[config.mk]
export PLATFORM = ihp-sg13g2
export DESIGN_NAME = ram8_bank
export DESIGN_NICKNAME = d
export VERILOG_FILES = /design/src/rtl/ram8_bank.sv
export SDC_FILE = /design/constraint.sdc
export NUM_CORES = 1
export LEC_CHECK = 0
export BUFFER_PORTS_ARGS = -buffer_cell sg13g2_buf_1
export CORE_AREA = 18 18 228 147
export CTS_CLUSTER_DIAMETER = 200
export DETAILED_ROUTE_END_ITERATION = 10
export DIE_AREA = 0 0 246 165
export GPL_TIMING_DRIVEN = 0
export MAX_ROUTING_LAYER = Metal4
export PLACE_DENSITY = 0.73
export SKIP_CTS_REPAIR_TIMING = 1
export SLEW_MARGIN = 20
export SYNTH_ARGS = -nofsm -noshare
export SYNTH_HDL_FRONTEND = slang
export SYNTH_SLANG_ARGS = --single-unit
[constraint.sdc]
create_clock -name clk -period 1.55 [get_ports clk]
set_clock_uncertainty 0.05 [all_clocks]
set_input_delay 0.0775 -clock clk [delete_from_list [all_inputs] [get_ports clk]]
set_output_delay 0.0775 -clock clk [all_outputs]
set_load 0.02 [all_outputs]
[src/rtl/ram8_bank.sv]
// Eight-entry register bank fed by one-hot write enables from an 8-way demux.
// Registered read port with write-first bypass and a sticky multi-hot error flag.
module ram8_bank #(
   parameter int unsigned       WIDTH     = 16,
   parameter logic [WIDTH-1:0]  RESET_VAL = '0
) (
   input  logic             clk,
   input  logic             rst_n,
   input  logic [7:0]       we,
   input  logic [WIDTH-1:0] din,
   input  logic             rd_en,
   input  logic [2:0]       rd_addr,
   output logic [WIDTH-1:0] dout,
   output logic             dout_valid,
   output logic [7:0]       written,
   output logic             err,
   input  logic             err_clr
);

   logic [WIDTH-1:0] mem_q [8];
   logic [WIDTH-1:0] dout_q, dout_d;
   logic             valid_q;
   logic [7:0]       written_q, written_d;
   logic             err_q, err_d;
   logic             we_any, we_onehot, we_multi;
   logic [WIDTH-1:0] rd_data;

   // Clearing the lowest set bit leaves zero only for a single-bit vector.
   always_comb begin
      we_any    = (we != 8'd0);
      we_onehot = we_any && ((we & (we - 8'd1)) == 8'd0);
      we_multi  = we_any && !we_onehot;
   end

   // Write-first: a valid write to the entry being read bypasses to the read port.
   always_comb begin
      rd_data = mem_q[rd_addr];
      if (we_onehot && we[rd_addr]) begin
         rd_data = din;
      end
   end

   always_comb begin
      dout_d    = dout_q;
      written_d = written_q;
      err_d     = err_q;
      if (rd_en) begin
         dout_d = rd_data;
      end
      if (we_onehot) begin
         written_d = written_q | we;
      end
      if (we_multi) begin
         err_d = 1'b1;
      end else if (err_clr) begin
         err_d = 1'b0;
      end
   end

   always_ff @(posedge clk or negedge rst_n) begin
      if (!rst_n) begin
         for (int i = 0; i < 8; i++) begin
            mem_q[i] <= RESET_VAL;
         end
      end else if (we_onehot) begin
         for (int i = 0; i < 8; i++) begin
            if (we[i]) begin
               mem_q[i] <= din;
            end
         end
      end
   end

   always_ff @(posedge clk or negedge rst_n) begin
      if (!rst_n) begin
         dout_q    <= '0;
         valid_q   <= 1'b0;
         written_q <= 8'd0;
         err_q     <= 1'b0;
      end else begin
         dout_q    <= dout_d;
         valid_q   <= rd_en;
         written_q <= written_d;
         err_q     <= err_d;
      end
   end

   assign dout       = dout_q;
   assign dout_valid = valid_q;
   assign written    = written_q;
   assign err        = err_q;

endmodule

Word-level counts from Yosys, hierarchy flattened
Cells that the tools add are included.

operators by class
  add/sub/neg operators = 1
  bitwise logic cells = 3
  reduce and logical (&&, ||, !) cells = 15
  mux-type cells = 8
  magnitude comparators = 2

operators with widths
  operator                                            count
  binary-select mux 16 bit (select 3 bit)             1
  two-way mux 16 bit                                  3
  AND reduction 2 bit                                 8
  AND 8 bit                                           1
  logical NOT 8 bit                                   1
  bitwise OR 8 bit                                    1
  nonzero test 8 bit                                  1
  subtractor 8 x 1 -> 8 bit, second input constant    1
  >= comparator 4 bit, second input constant          1
  < comparator 3 x 4 -> 1 bit, second input constant  1
  inverter 3 -> 4 bit                                 1
  binary-select mux 1 bit (select 3 bit)              1
  logical AND 1 bit                                   3
  two-way mux 1 bit                                   3
  nonzero test 2 bit                                  1
  logical NOT 1 bit                                   1

word-level totals
  input bits = 31
  logic and storage cells = 41
  output and inout bits = 26
  flip-flop bits (word level) = 154

Depth between registers and ports, before layout
Gate-level depths: netlist of the first run.

  depth in word-level cells = 7
  gate-level depth with buffers = 10
  mapped depth without buffers = 6

Worst setup path after synthesis of the first run
Ideal clock, no wire load.

  path type = input to register
  start point = input port rd_addr[0]
  end point = register dout_q[0] (netlist: dout[0])
  stages on the path = 6
  data arrival time = 1.279 ns
  data required time = 1.378 ns
  setup slack = 0.099 ns
  path through = buf_1 -> buf_1 -> mux4_1 -> mux2_1 -> mux2_1 -> mux2_1

between the ends
  word-level cells in the longest chain between the ends = 5

RTL lines
  item                                                    line  RTL
  start, declared                                         12    input logic [2:0] rd_addr,
  inverter 3 -> 4 bit (not written as such)               37    rd_data = mem_q[rd_addr];
  binary-select mux 16 bit (select 3 bit)                 37
  two-way mux 16 bit (not written as such) (2 in series)  37
  two-way mux 16 bit (*)                                  38    if (we_onehot && we[rd_addr]) begin
  end signal, assigned                                    81    dout_q <= dout_d;
  end, declared                                           21    logic [WIDTH-1:0] dout_q, dout_d;

Every way passes the cells marked *; elsewhere a longest branch is shown, timed or not. The select of a mux whose other input is x is not followed.
A chain may end at the register's enable or synchronous reset.

Final worst setup path of the first run
  start point = input port we[2]
  end point = register mem_q[103] in the netlist's numbering

between the ends
  word-level cells in the longest chain between the ends = 5

RTL lines
  item                               line  RTL
  start, declared                    9     input logic [7:0] we,
  subtractor 8 x 1 -> 8 bit          31    we_onehot = we_any && ((we & (we - 8'd1)) == 8'd0);
  AND 8 bit                          31
  logical NOT 8 bit                  31
  logical AND 1 bit (*)              31
  AND reduction 2 bit (no line) (*)  --
  end signal, assigned by index      68    mem_q[i] <= din;
  end, declared                      20    logic [WIDTH-1:0] mem_q [8];

Every way passes the cells marked *; elsewhere a longest branch is shown, timed or not.

==> run_results.csv, run 1 <==
group,metric,value,unit
outcome,outcome,"finished with violations",
outcome,violations,"fanout limit",
setup_path,path_max_fanout,8,
logic_synthesis,seq_area_frac_synth,0.580,
logic_synthesis,synth_area_leaders,"dfrbpq_1 58%, mux2_1 25%, mux4_1 10%",
clocking,cts_htree_levels,5,
final_layout,final.fill_count,1211,
timing,slew_headroom,0.820,
setup_path,critPathTopFamily,"buffers and inverters",
logic_synthesis,syn_nets,495,
setup_path,regToRegSetupSlack,0.59,ns
drt,vias_per_cell,6.93,
setup_path,cp_num_buf_inv,7,
place,place_ws,-0.703,ns
clocking,cts.sinks,154,
final_layout,final_cell_count_no_fill,628,
die,dieArea,40600,um2
drt,vias,4349,
timing,drv_slew,0,
die,die_h,165,um
setup_path,critPathRequiredTime,1.75,ns
timing,period_share,0.992,
setup_path,crit_path_end_kind,"flip-flop",
final_layout,seq_area,7540,um2
logic_synthesis,ys_top_cells_by_count,"176 x mux2_1, 154 x dfrbpq_1, 41 x buf_1, 34 x mux4_1, 9 x nand2b_1",
die,core_area,26200,um2
timing,final_hold_viol_count,0,
drt,wire_per_inst,41.9,um
timing,rsz0062_at_grt,"true",
die,die_w,246,um
logic_synthesis,syn_area,13000,um2
setup_path,crit_arrival,1.74,ns
clocking,cts_tree,"built",
logic_synthesis,yosys_register_bits,154,
global_route,grt_max_degree,17,
die,start_util,0.497,
place,place_inst,555,
drt,drtIter0Drc,202,
timing,period_needed,1.54,ns
clocking,cts_buffers,49,
final_layout,drive_above_1_share,0.110,
logic_synthesis,ys_warn_count,1,
power,ir_worst_vdd,7440,uV
drt,antenna_left,0,
logic_synthesis,yosys.area.top_type,"dfrbpq_1",
logic_synthesis,synth_top_area_frac,0.580,
global_route,grt_util_metal4,0.000560,
power,power_density,750,nW/um2
place,finalWeightedCongestion,0.581,
setup_path,worstSetupPathType,"primary input to flip-flop",
place,dpl.hpwl,18.9,mm
logic_synthesis,synth_cell_types,24,
final_layout,nets,655,
power,cellLeakagePower,0.801,uW
min_path,hold_path_class,"primary input to flip-flop",
timing,max_clock_freq,650,MHz
die,rows,33,
timing,tightest_slew,0.452,ns
global_route,overflow,0,
die,ios,57,
timing,drv_fanout,1,
global_route,antenna_found_initial,0,
final_layout,diodes,0,
final_layout,syn_to_final_growth,19.1,%
setup_path,crit_chain,"buf_1 > nor4_2 > buf_2 > and2_1 > and3_1 > buf_8 > buf_2 > or2_1 > nand3_1 > buf_4 > buf_16 > buf_4 > mux2_1",
logic_synthesis,avgSynthCellArea,28.0,um2
logic_synthesis,synthFlopType,"dfrbpq_1",
global_route,grt-busiest-layer,"Metal2",
setup_path,crit_path_start_kind,"primary input",
timing,fin_ws,0.0122,ns
place,placed_area,13700,um2
logic_synthesis,synth_cells,464,
global_route,grt.metal3_usage,0.160,
place,portBuffers,31,
clocking,clock_latency,0.37,ns
setup_path,slowest_delay,0.16,ns
flow_run,maxCapViolations,0,
die,tapCellCount,0,
global_route,grt_pass1_vias,4932,
final_layout,multi_input_area,4890,um2
logic_synthesis,synth_most_common_cell,"mux2_1",
timing,setup_violations,0,
setup_path,cpMaxStageDelayCell,"and3_1",
drt,drc,0,
drt,firstDrtPassIters,4,
drt,finalWirelength,26.3,mm
global_route,grt_pass1_wl,39.2,mm
clocking,path_clk_slew,0.03,ns
final_layout,stdcell_area,15500,um2
clocking,clockRootBuffer,"buf_8",
global_route,grtUsageTotal,0.122,
global_route,metal2_usage,0.194,
clocking,clockBufferDepth,3,
-- sequential cells by signal, summed over array words and instances (netlist names) --
register and cells:
dout 16, mem_q 128, written 8, dout_valid 1, err 1
-- worst paths after layout --
check,startpoint,end,cells past startpoint
min in group asynchronous,rst_n,mem_q[97],3
hold / removal,din[4],dout[4],3
hold reg to reg,written[4],written[4],1
setup reg to reg,mem_q[47],dout[15],4
max in group asynchronous,rst_n,mem_q[5],5
setup / recovery,we[2],mem_q[103],13
-- through the flow --
stage          hold slack (ns)  total power [uW]  utilization  setup TNS, ns
2_1_floorplan           0.0597              6840            -              0
3_3_place_gp             0.124              7130        0.506        -354.60
3_5_place_dp             0.124              7170        0.522         -32.91
4_1_cts                 -0.268             11600        0.581          -6.99
5_1_grt                 0.0220             11900        0.592        -0.0137
6_report                0.0121             11600        0.592              0
-- cell usage in the layout (no fill, tap or decap), drive strengths merged --
cell and n:
o21ai 2, inv 12, nand3 4, mux4 34
nand2 4, a21o 1, nor2 4, nand2b 9
a21oi 1, buf 197, and3 1, mux2 176
and2 1, dfrbpq 154, nand4 6, or2 3
dlygate4sd3 13, nor4 2, a22oi 3, nor3 1
-- cell type report --
| type | instances | area share |
|---|---|---|
| Sequential cell | 154 | 0.487 |
| Multi-Input combinational cell | 252 | 0.316 |
| Clock buffer | 49 | 0.0971 |
| Timing Repair Buffer | 109 | 0.0610 |
| Buffer | 52 | 0.0346 |
| Clock inverter | 6 | 0.00211 |
| Inverter | 6 | 0.00211 |
-- power by group --
part / switching (uW) / internal [uW]
Sequential: 171 / 6050
Clock: 1400 / 3070
Combinational: 399 / 533
-- per-layer routing --
metal / wire, um / share of wire
Metal2: 12500 / 0.48
Metal3: 13500 / 0.51
Metal4: 244 / 0.0093
Metal5: 0 / 0
-- worst min-delay path, delay by kind of cell --
family | cells | cell delay [ns]
buffers and inverters | 1 | 0.09
muxes | 2 | 0.20
-- kinds of logic after synthesis --
| logic type | share of synthesized area |
|---|---|
| AO/OA/AOI/OAI | 0.00557 |
| buffers and inverters | 0.0437 |
| flip-flops | 0.580 |
| multiplexers | 0.345 |
| AND/OR/NAND/NOR | 0.0255 |
No activity file was read; power rests on OpenSTA's default activity.
==> run 2, diff against run 1 <==
--- a/config.mk
+++ b/config.mk
@@ -5,11 +5,12 @@
 export SDC_FILE = /design/constraint.sdc
 export NUM_CORES = 1
 export LEC_CHECK = 0
+export ABC_AREA = 1
 export BUFFER_PORTS_ARGS = -buffer_cell sg13g2_buf_1
-export CORE_AREA = 18 18 228 147
+export CORE_AREA = 18 18 231 150
 export CTS_CLUSTER_DIAMETER = 200
 export DETAILED_ROUTE_END_ITERATION = 10
-export DIE_AREA = 0 0 246 165
+export DIE_AREA = 0 0 249 168
 export GPL_TIMING_DRIVEN = 0
 export MAX_ROUTING_LAYER = Metal4
 export PLACE_DENSITY = 0.73
==> run 2 against run 1 <==
The flow finishes with violations (hold timing, fanout limit). Sequential power rose by 3.5%. Combinational power rose by 14%. Sequential share of layout area fell by 2.7 points. Fmax rose by 7.5%. Clock power barely moved. Register-to-register slack improved by 0.04 ns. Critical path depth rose by 4. Setup slack improved by 0.11 ns. Worst hold slack got worse by 0.020 ns. Synthesized cell count rose by 80%. Largest cell class unchanged. Largest power group unchanged.
==> run_results.csv, run 2 <==
group,metric,value,unit
logic_synthesis,syn_nets,868,
power,cellLeakagePower,0.791,uW
final_layout,final_cell_mix,"196 x nand2_1, 166 x buf_1, 154 x dfrbpq_1",
min_path,hold_path_class,"primary input to flip-flop",
die,core_area,27300,um2
flow_run,maxCapViolations,0,
final_layout,final_util,0.600,
final_layout,final.fill_count,1450,
clocking,clockBufferDepth,3,
logic_synthesis,ys_top_cells_by_count,"196 x nand2_1, 154 x dfrbpq_1, 134 x o21ai_1, 94 x a21oi_1, 48 x inv_1",
power,switching_power,2250,uW
logic_synthesis,seq_area_frac_synth,0.560,
final_layout,syn_to_final_growth,21.7,%
drt,drtIter0Drc,380,
drt,finalWirelength,32.0,mm
timing,period_share,0.923,
final_layout,nets,1085,
setup_path,ff2ff_path_depth,8,
setup_path,path_max_fanout,8,
setup_path,crit_path_start_kind,"primary input",
final_layout,diodes,0,
setup_path,crit_arrival,1.61,ns
global_route,overflow,0,
power,p_sw_frac,0.188,
global_route,grt_pass1_wl,48.8,mm
drt,wl_metal4,875,um
clocking,clockRootBuffer,"buf_8",
timing,final_hold_viol_count,4,
final_layout,layout_commonest_cell,"nand2_1",
global_route,antenna_found_initial,0,
setup_path,worstSetupPathType,"primary input to flip-flop",
timing,whs,-0.00795,ns
clocking,clock_latency,0.37,ns
die,dieArea,41800,um2
final_layout,seq_area,7540,um2
min_path,hold_depth,4,
timing,setup_violations,0,
timing,rsz0062_at_grt,"false",
global_route,grtUsageTotal,0.140,
logic_synthesis,synth_most_common_cell,"nand2_1",
timing,drv_fanout,1,
clocking,cts.sinks,154,
drt,vias_per_cell,6.28,
logic_synthesis,avgSynthCellArea,16.1,um2
clocking,cts_buffers,49,
die,tapCellCount,0,
setup_path,critPathRequiredTime,1.73,ns
place,placed_area,14500,um2
setup_path,rr_endpoint,"dout[14]",
power,ir_worst_vdd,9600,uV
place,finalWeightedCongestion,0.559,
drt,wl_metal3,16.4,mm
clocking,cts_tree,"built",
logic_synthesis,yosys.area.top_type,"dfrbpq_1",
power,p_comb_frac,0.088,
place,portBuffers,55,
timing,period_needed,1.43,ns
place,dpl.hpwl,24.1,mm
logic_synthesis,syn_area,13500,um2
drt,wirelength_metal2,14.7,mm
timing,drv_slew,0,
logic_synthesis,synth_cells,837,
final_layout,top_register,"mem_q",
min_path,min_from,"we[4]",
clocking,cts_htree_levels,5,
setup_path,crit_path_end_kind,"flip-flop",
final_layout,drive_above_1_share,0.129,
timing,max_clock_freq,699,MHz
setup_path,regToRegSetupSlack,0.63,ns
final_layout,multi_input_area,4960,um2
drt,antenna_left,0,
logic_synthesis,synthFlopType,"dfrbpq_1",
final_layout,stdcell_area,16400,um2
timing,tightest_slew,0.276,ns
die,ios,57,
logic_synthesis,synth_area_leaders,"dfrbpq_1 56%, nand2_1 11%, o21ai_1 9.0%",
logic_synthesis,yosys_register_bits,154,
power,power_density,730,nW/um2
power,clkPwrFrac,0.373,
logic_synthesis,ys_warn_count,1,
outcome,violations,"hold timing, fanout limit",
die,die_w,249,um
global_route,grt_pass1_vias,6926,
drt,wire_per_inst,30.2,um
setup_path,r2r-start,"mem_q[110]",
die,start_util,0.493,
final_layout,largest_reg_flops,128,
timing,slew_headroom,0.890,
die,rows,34,
power,internal-power,9710,uW
min_path,holdPathEnd,"mem_q[48]",
outcome,outcome,"finished with violations",
drt,vias,6642,
power,seqPwrFrac,0.538,
die,die_h,168,um
timing,final.setup.tns,0,ns
drt,firstDrtPassIters,4,
clocking,path_clk_slew,0.03,ns
global_route,grt_max_degree,17,
logic_synthesis,synth_cell_types,25,
drt,drc,0,
logic_synthesis,synth_top_area_frac,0.560,
-- run 2: changes by cell type in the layout (fill, tap and decap cells not counted), sizes merged, moves of 31 or more --
cell   delta
nand2   +223
mux2    -176
o21ai   +132
a21oi    +95
buf      +60
inv      +45
nand3    +40
mux4     -34
nor2     +31
-- run 2: worst max path at each step --
stage                  to  slack (ns)  startpoint
6_report       mem_q[123]        0.12       we[0]
4_1_cts        mem_q[102]       -0.23       we[0]
2_1_floorplan  mem_q[111]        0.37       we[0]
5_1_grt        mem_q[123]       0.003       we[0]
3_5_place_dp   mem_q[102]       -0.61       we[0]
3_3_place_gp   mem_q[112]       -2.45       rst_n
-- run 2: logic make-up after synthesis --
logic type | share of synthesized area
and+or+nand+nor | 0.195
AOI/OAI and AO/OA | 0.173
DFF | 0.560
buffers and inverters | 0.0721
-- run 2: final cells by class --
cell class                 count  share of cell area
clock buffer                  49              0.0918
clock inverter                 6             0.00199
multi-input combinational    575               0.302
sequential                   154               0.460
inverter                      51              0.0179
timing repair buffer         166              0.0842
buffer                        57              0.0413
-- run 2: power by group through the flow --
stage          Combinational [uW]  Sequential, uW  Clock [uW]
2_1_floorplan                 588            6490           0
3_3_place_gp                  942            6530           0
3_5_place_dp                 1020            6470           0
4_1_cts                      1030            6440        4480
5_1_grt                      1190            6480        4660
6_report                     1060            6440        4470
-- run 2: stage by stage --
| step | worst slack (ns) | power (uW) | std cells |
|---|---|---|---|
| finish | 0.120 | 12000 | 1058 |
| global placement | -2.45 | 7470 | 892 |
| detailed placement | -0.611 | 7490 | 977 |
| floorplan | 0.374 | 7070 | 837 |
| global route | 0.00273 | 12300 | 1058 |
| CTS | -0.231 | 11900 | 1032 |
-- run 2: per-layer routing --
metal,vias up,part of all wire,global-route usage
Metal5,-,0,-
Metal4,0,0.027,0.00167
Metal3,144,0.51,0.187
Metal2,3151,0.46,0.220
Metal1,3347,-,-
-- run 2: critical path, cell delays in order --
cell and delay, ns:
buf_1 0.10, nor2_2 0.09, nand2_1 0.07, nor2b_1 0.07
nor2b_1 0.05, nor2_1 0.08, nand2_2 0.07, nor3_2 0.10
buf_8 0.10, buf_4 0.13, inv_8 0.04, nor2b_2 0.04
buf_4 0.12, buf_8 0.08, buf_1 0.21, nor2_1 0.08
a21oi_1 0.09
==> run 3, diff against run 2 <==
--- a/config.mk
+++ b/config.mk
@@ -7,13 +7,15 @@
 export LEC_CHECK = 0
 export ABC_AREA = 1
 export BUFFER_PORTS_ARGS = -buffer_cell sg13g2_buf_1
-export CORE_AREA = 18 18 231 150
+export CELL_PAD_IN_SITES_DETAIL_PLACEMENT = 1
+export CELL_PAD_IN_SITES_GLOBAL_PLACEMENT = 2
+export CORE_AREA = 18 18 269 172
 export CTS_CLUSTER_DIAMETER = 200
 export DETAILED_ROUTE_END_ITERATION = 10
-export DIE_AREA = 0 0 249 168
+export DIE_AREA = 0 0 287 190
 export GPL_TIMING_DRIVEN = 0
-export MAX_ROUTING_LAYER = Metal4
-export PLACE_DENSITY = 0.73
+export PLACE_DENSITY_LB_ADDON = 0.1
+export REMOVE_ABC_BUFFERS = 1
 export SKIP_CTS_REPAIR_TIMING = 1
 export SLEW_MARGIN = 20
 export SYNTH_ARGS = -nofsm -noshare
==> run 3 against run 2 <==
The flow still finishes with violations (hold timing, fanout limit). Non-clock buffer count decreased by 25. Routed wire length increased by 16%. Fmax decreased by 3.1%. Register-to-register slack about the same. Combinational power about the same. Largest power group unchanged.
==> run_results.csv, run 3 (synthesized netlist as in run 2, its figures left out) <==
group,metric,value,unit
drt,finalWirelength,37.1,mm
final_layout,final.fill_count,2621,
place,portBuffers,56,
global_route,overflow,0,
final_layout,top_register,"mem_q",
power,p_sw_frac,0.190,
timing,final_hold_viol_count,1,
timing,period_needed,1.48,ns
die,core_area,37900,um2
timing,drv_fanout,1,
die,tapCellCount,0,
power,cellLeakagePower,1.36,uW
final_layout,layout_commonest_cell,"nand2_1",
die,rows,40,
clocking,cts.sinks,154,
drt,wire_per_inst,36.0,um
drt,firstDrtPassIters,5,
place,place_ws,-1.44,ns
final_layout,syn_to_final_growth,20.4,%
clocking,cts_htree_levels,5,
setup_path,critPathRequiredTime,1.75,ns
power,clkPwrFrac,0.374,
final_layout,multi_input_area,4960,um2
power,switching_power,2290,uW
place,finalWeightedCongestion,0.463,
final_layout,final_cell_mix,"196 x nand2_1, 154 x dfrbpq_1, 144 x buf_1",
timing,setup_violations,0,
global_route,antenna_found_initial,0,
final_layout,nets,1060,
setup_path,path_max_fanout,8,
clocking,path_clk_slew,0.03,ns
final_layout,largest_reg_flops,128,
setup_path,worstSetupPathType,"primary input to flip-flop",
timing,max_clock_freq,677,MHz
final_layout,diodes,0,
clocking,cts_buffers,49,
die,dieArea,54500,um2
die,die_h,190,um
drt,vias,6777,
timing,drv_slew,0,
power,ir_worst_vdd,20300,uV
power,internal-power,9730,uW
min_path,hold_path_class,"primary input to flip-flop",
final_layout,drive_above_1_share,0.130,
outcome,outcome,"finished with violations",
die,ios,57,
flow_run,maxCapViolations,0,
timing,tightest_slew,0.289,ns
power,power_density,741,nW/um2
global_route,grt_pass1_vias,7145,
setup_path,crit_path_end_kind,"flip-flop",
timing,final.setup.tns,0,ns
clocking,clockRootBuffer,"buf_8",
timing,period_share,0.953,
power,seqPwrFrac,0.536,
timing,fin_ws,0.0734,ns
drt,drtIter0Drc,328,
global_route,grt_max_degree,17,
setup_path,crit_arrival,1.68,ns
final_layout,seq_area,7540,um2
place,dpl.hpwl,27.3,mm
global_route,grt_pass1_wl,55.2,mm
clocking,cts_tree,"built",
timing,whs,-0.00465,ns
clocking,clock_latency,0.38,ns
power,p_total,12000,uW
timing,rsz0062_at_grt,"false",
timing,slew_headroom,0.885,
setup_path,crit_path_start_kind,"primary input",
outcome,violations,"hold timing, fanout limit",
clocking,clockBufferDepth,3,
drt,antenna_left,0,
drt,vias_per_cell,6.56,
global_route,grtUsageTotal,0.0914,
power,p_comb_frac,0.089,
drt,drc,0,
die,start_util,0.356,
die,die_w,287,um
[run 3: worst max-delay path, stage by stage]
cell      delay (ns)
buf_2           0.10
buf_4           0.14
buf_4           0.14
inv_4           0.06
buf_4           0.11
a21oi_1         0.08
o21ai_1         0.06
a21oi_1         0.07
nand2b_2        0.11
buf_8           0.10
buf_4           0.15
nand2_2         0.10
buf_4           0.13
nand2_1         0.05
nand3_1         0.13
nand2_1         0.06
[run 3: worst paths after layout]
path                                 start         end  slack [ns]  depth (start not counted)
worst min-delay path                din[3]     dout[3]      -0.005                          5
worst max register to register  mem_q[115]     dout[3]        0.62                          7
min in group asynchronous            rst_n   mem_q[96]        0.12                          2
worst min register to register  written[5]  written[5]        0.23                          1
max in group asynchronous            rst_n   mem_q[99]        0.57                          5
worst max-delay path            rd_addr[0]     dout[1]        0.07                         16
[run 3: per-layer routing]
metal / track usage / part of all wire / wire (um) / vias to the layer above
Metal1: - / - / - / 3307
Metal3: 0.157 / 0.47 / 17500 / 131
Metal4: 0.00426 / 0.029 / 1070 / 3
Metal2: 0.210 / 0.50 / 18600 / 3336
Metal5: 0 / 0.0012 / 46 / -
[run 3: area by class of cell]
type | instances | share of cell area
Clock inverter | 6 | 0.00201
Multi-Input combinational cell | 575 | 0.306
Sequential cell | 154 | 0.465
Inverter | 51 | 0.0184
Clock buffer | 49 | 0.0928
Timing Repair Buffer | 198 | 0.115
[run 3: power by group through the flow]
| stage | clock network, uW | logic [uW] | registers (uW) |
|---|---|---|---|
| final | 4500 | 1080 | 6440 |
| after global routing | 4730 | 1220 | 6490 |
| after CTS | 4520 | 1040 | 6440 |
| after detailed placement | 0 | 1030 | 6480 |
| after global placement | 0 | 934 | 6520 |
| after floorplan | 0 | 553 | 6480 |
[run 3: per-stage QoR]
stage	hold slack [ns]	utilization	instances	cell area, um2
final	-0.00465	0.428	1033	16200
after detailed placement	0.195	0.372	959	14100
after CTS	-0.221	0.413	1014	15600
after global placement	0.170	0.348	836	13200
after global routing	0.00817	0.428	1033	16200
after floorplan	0.0597	-	780	12800
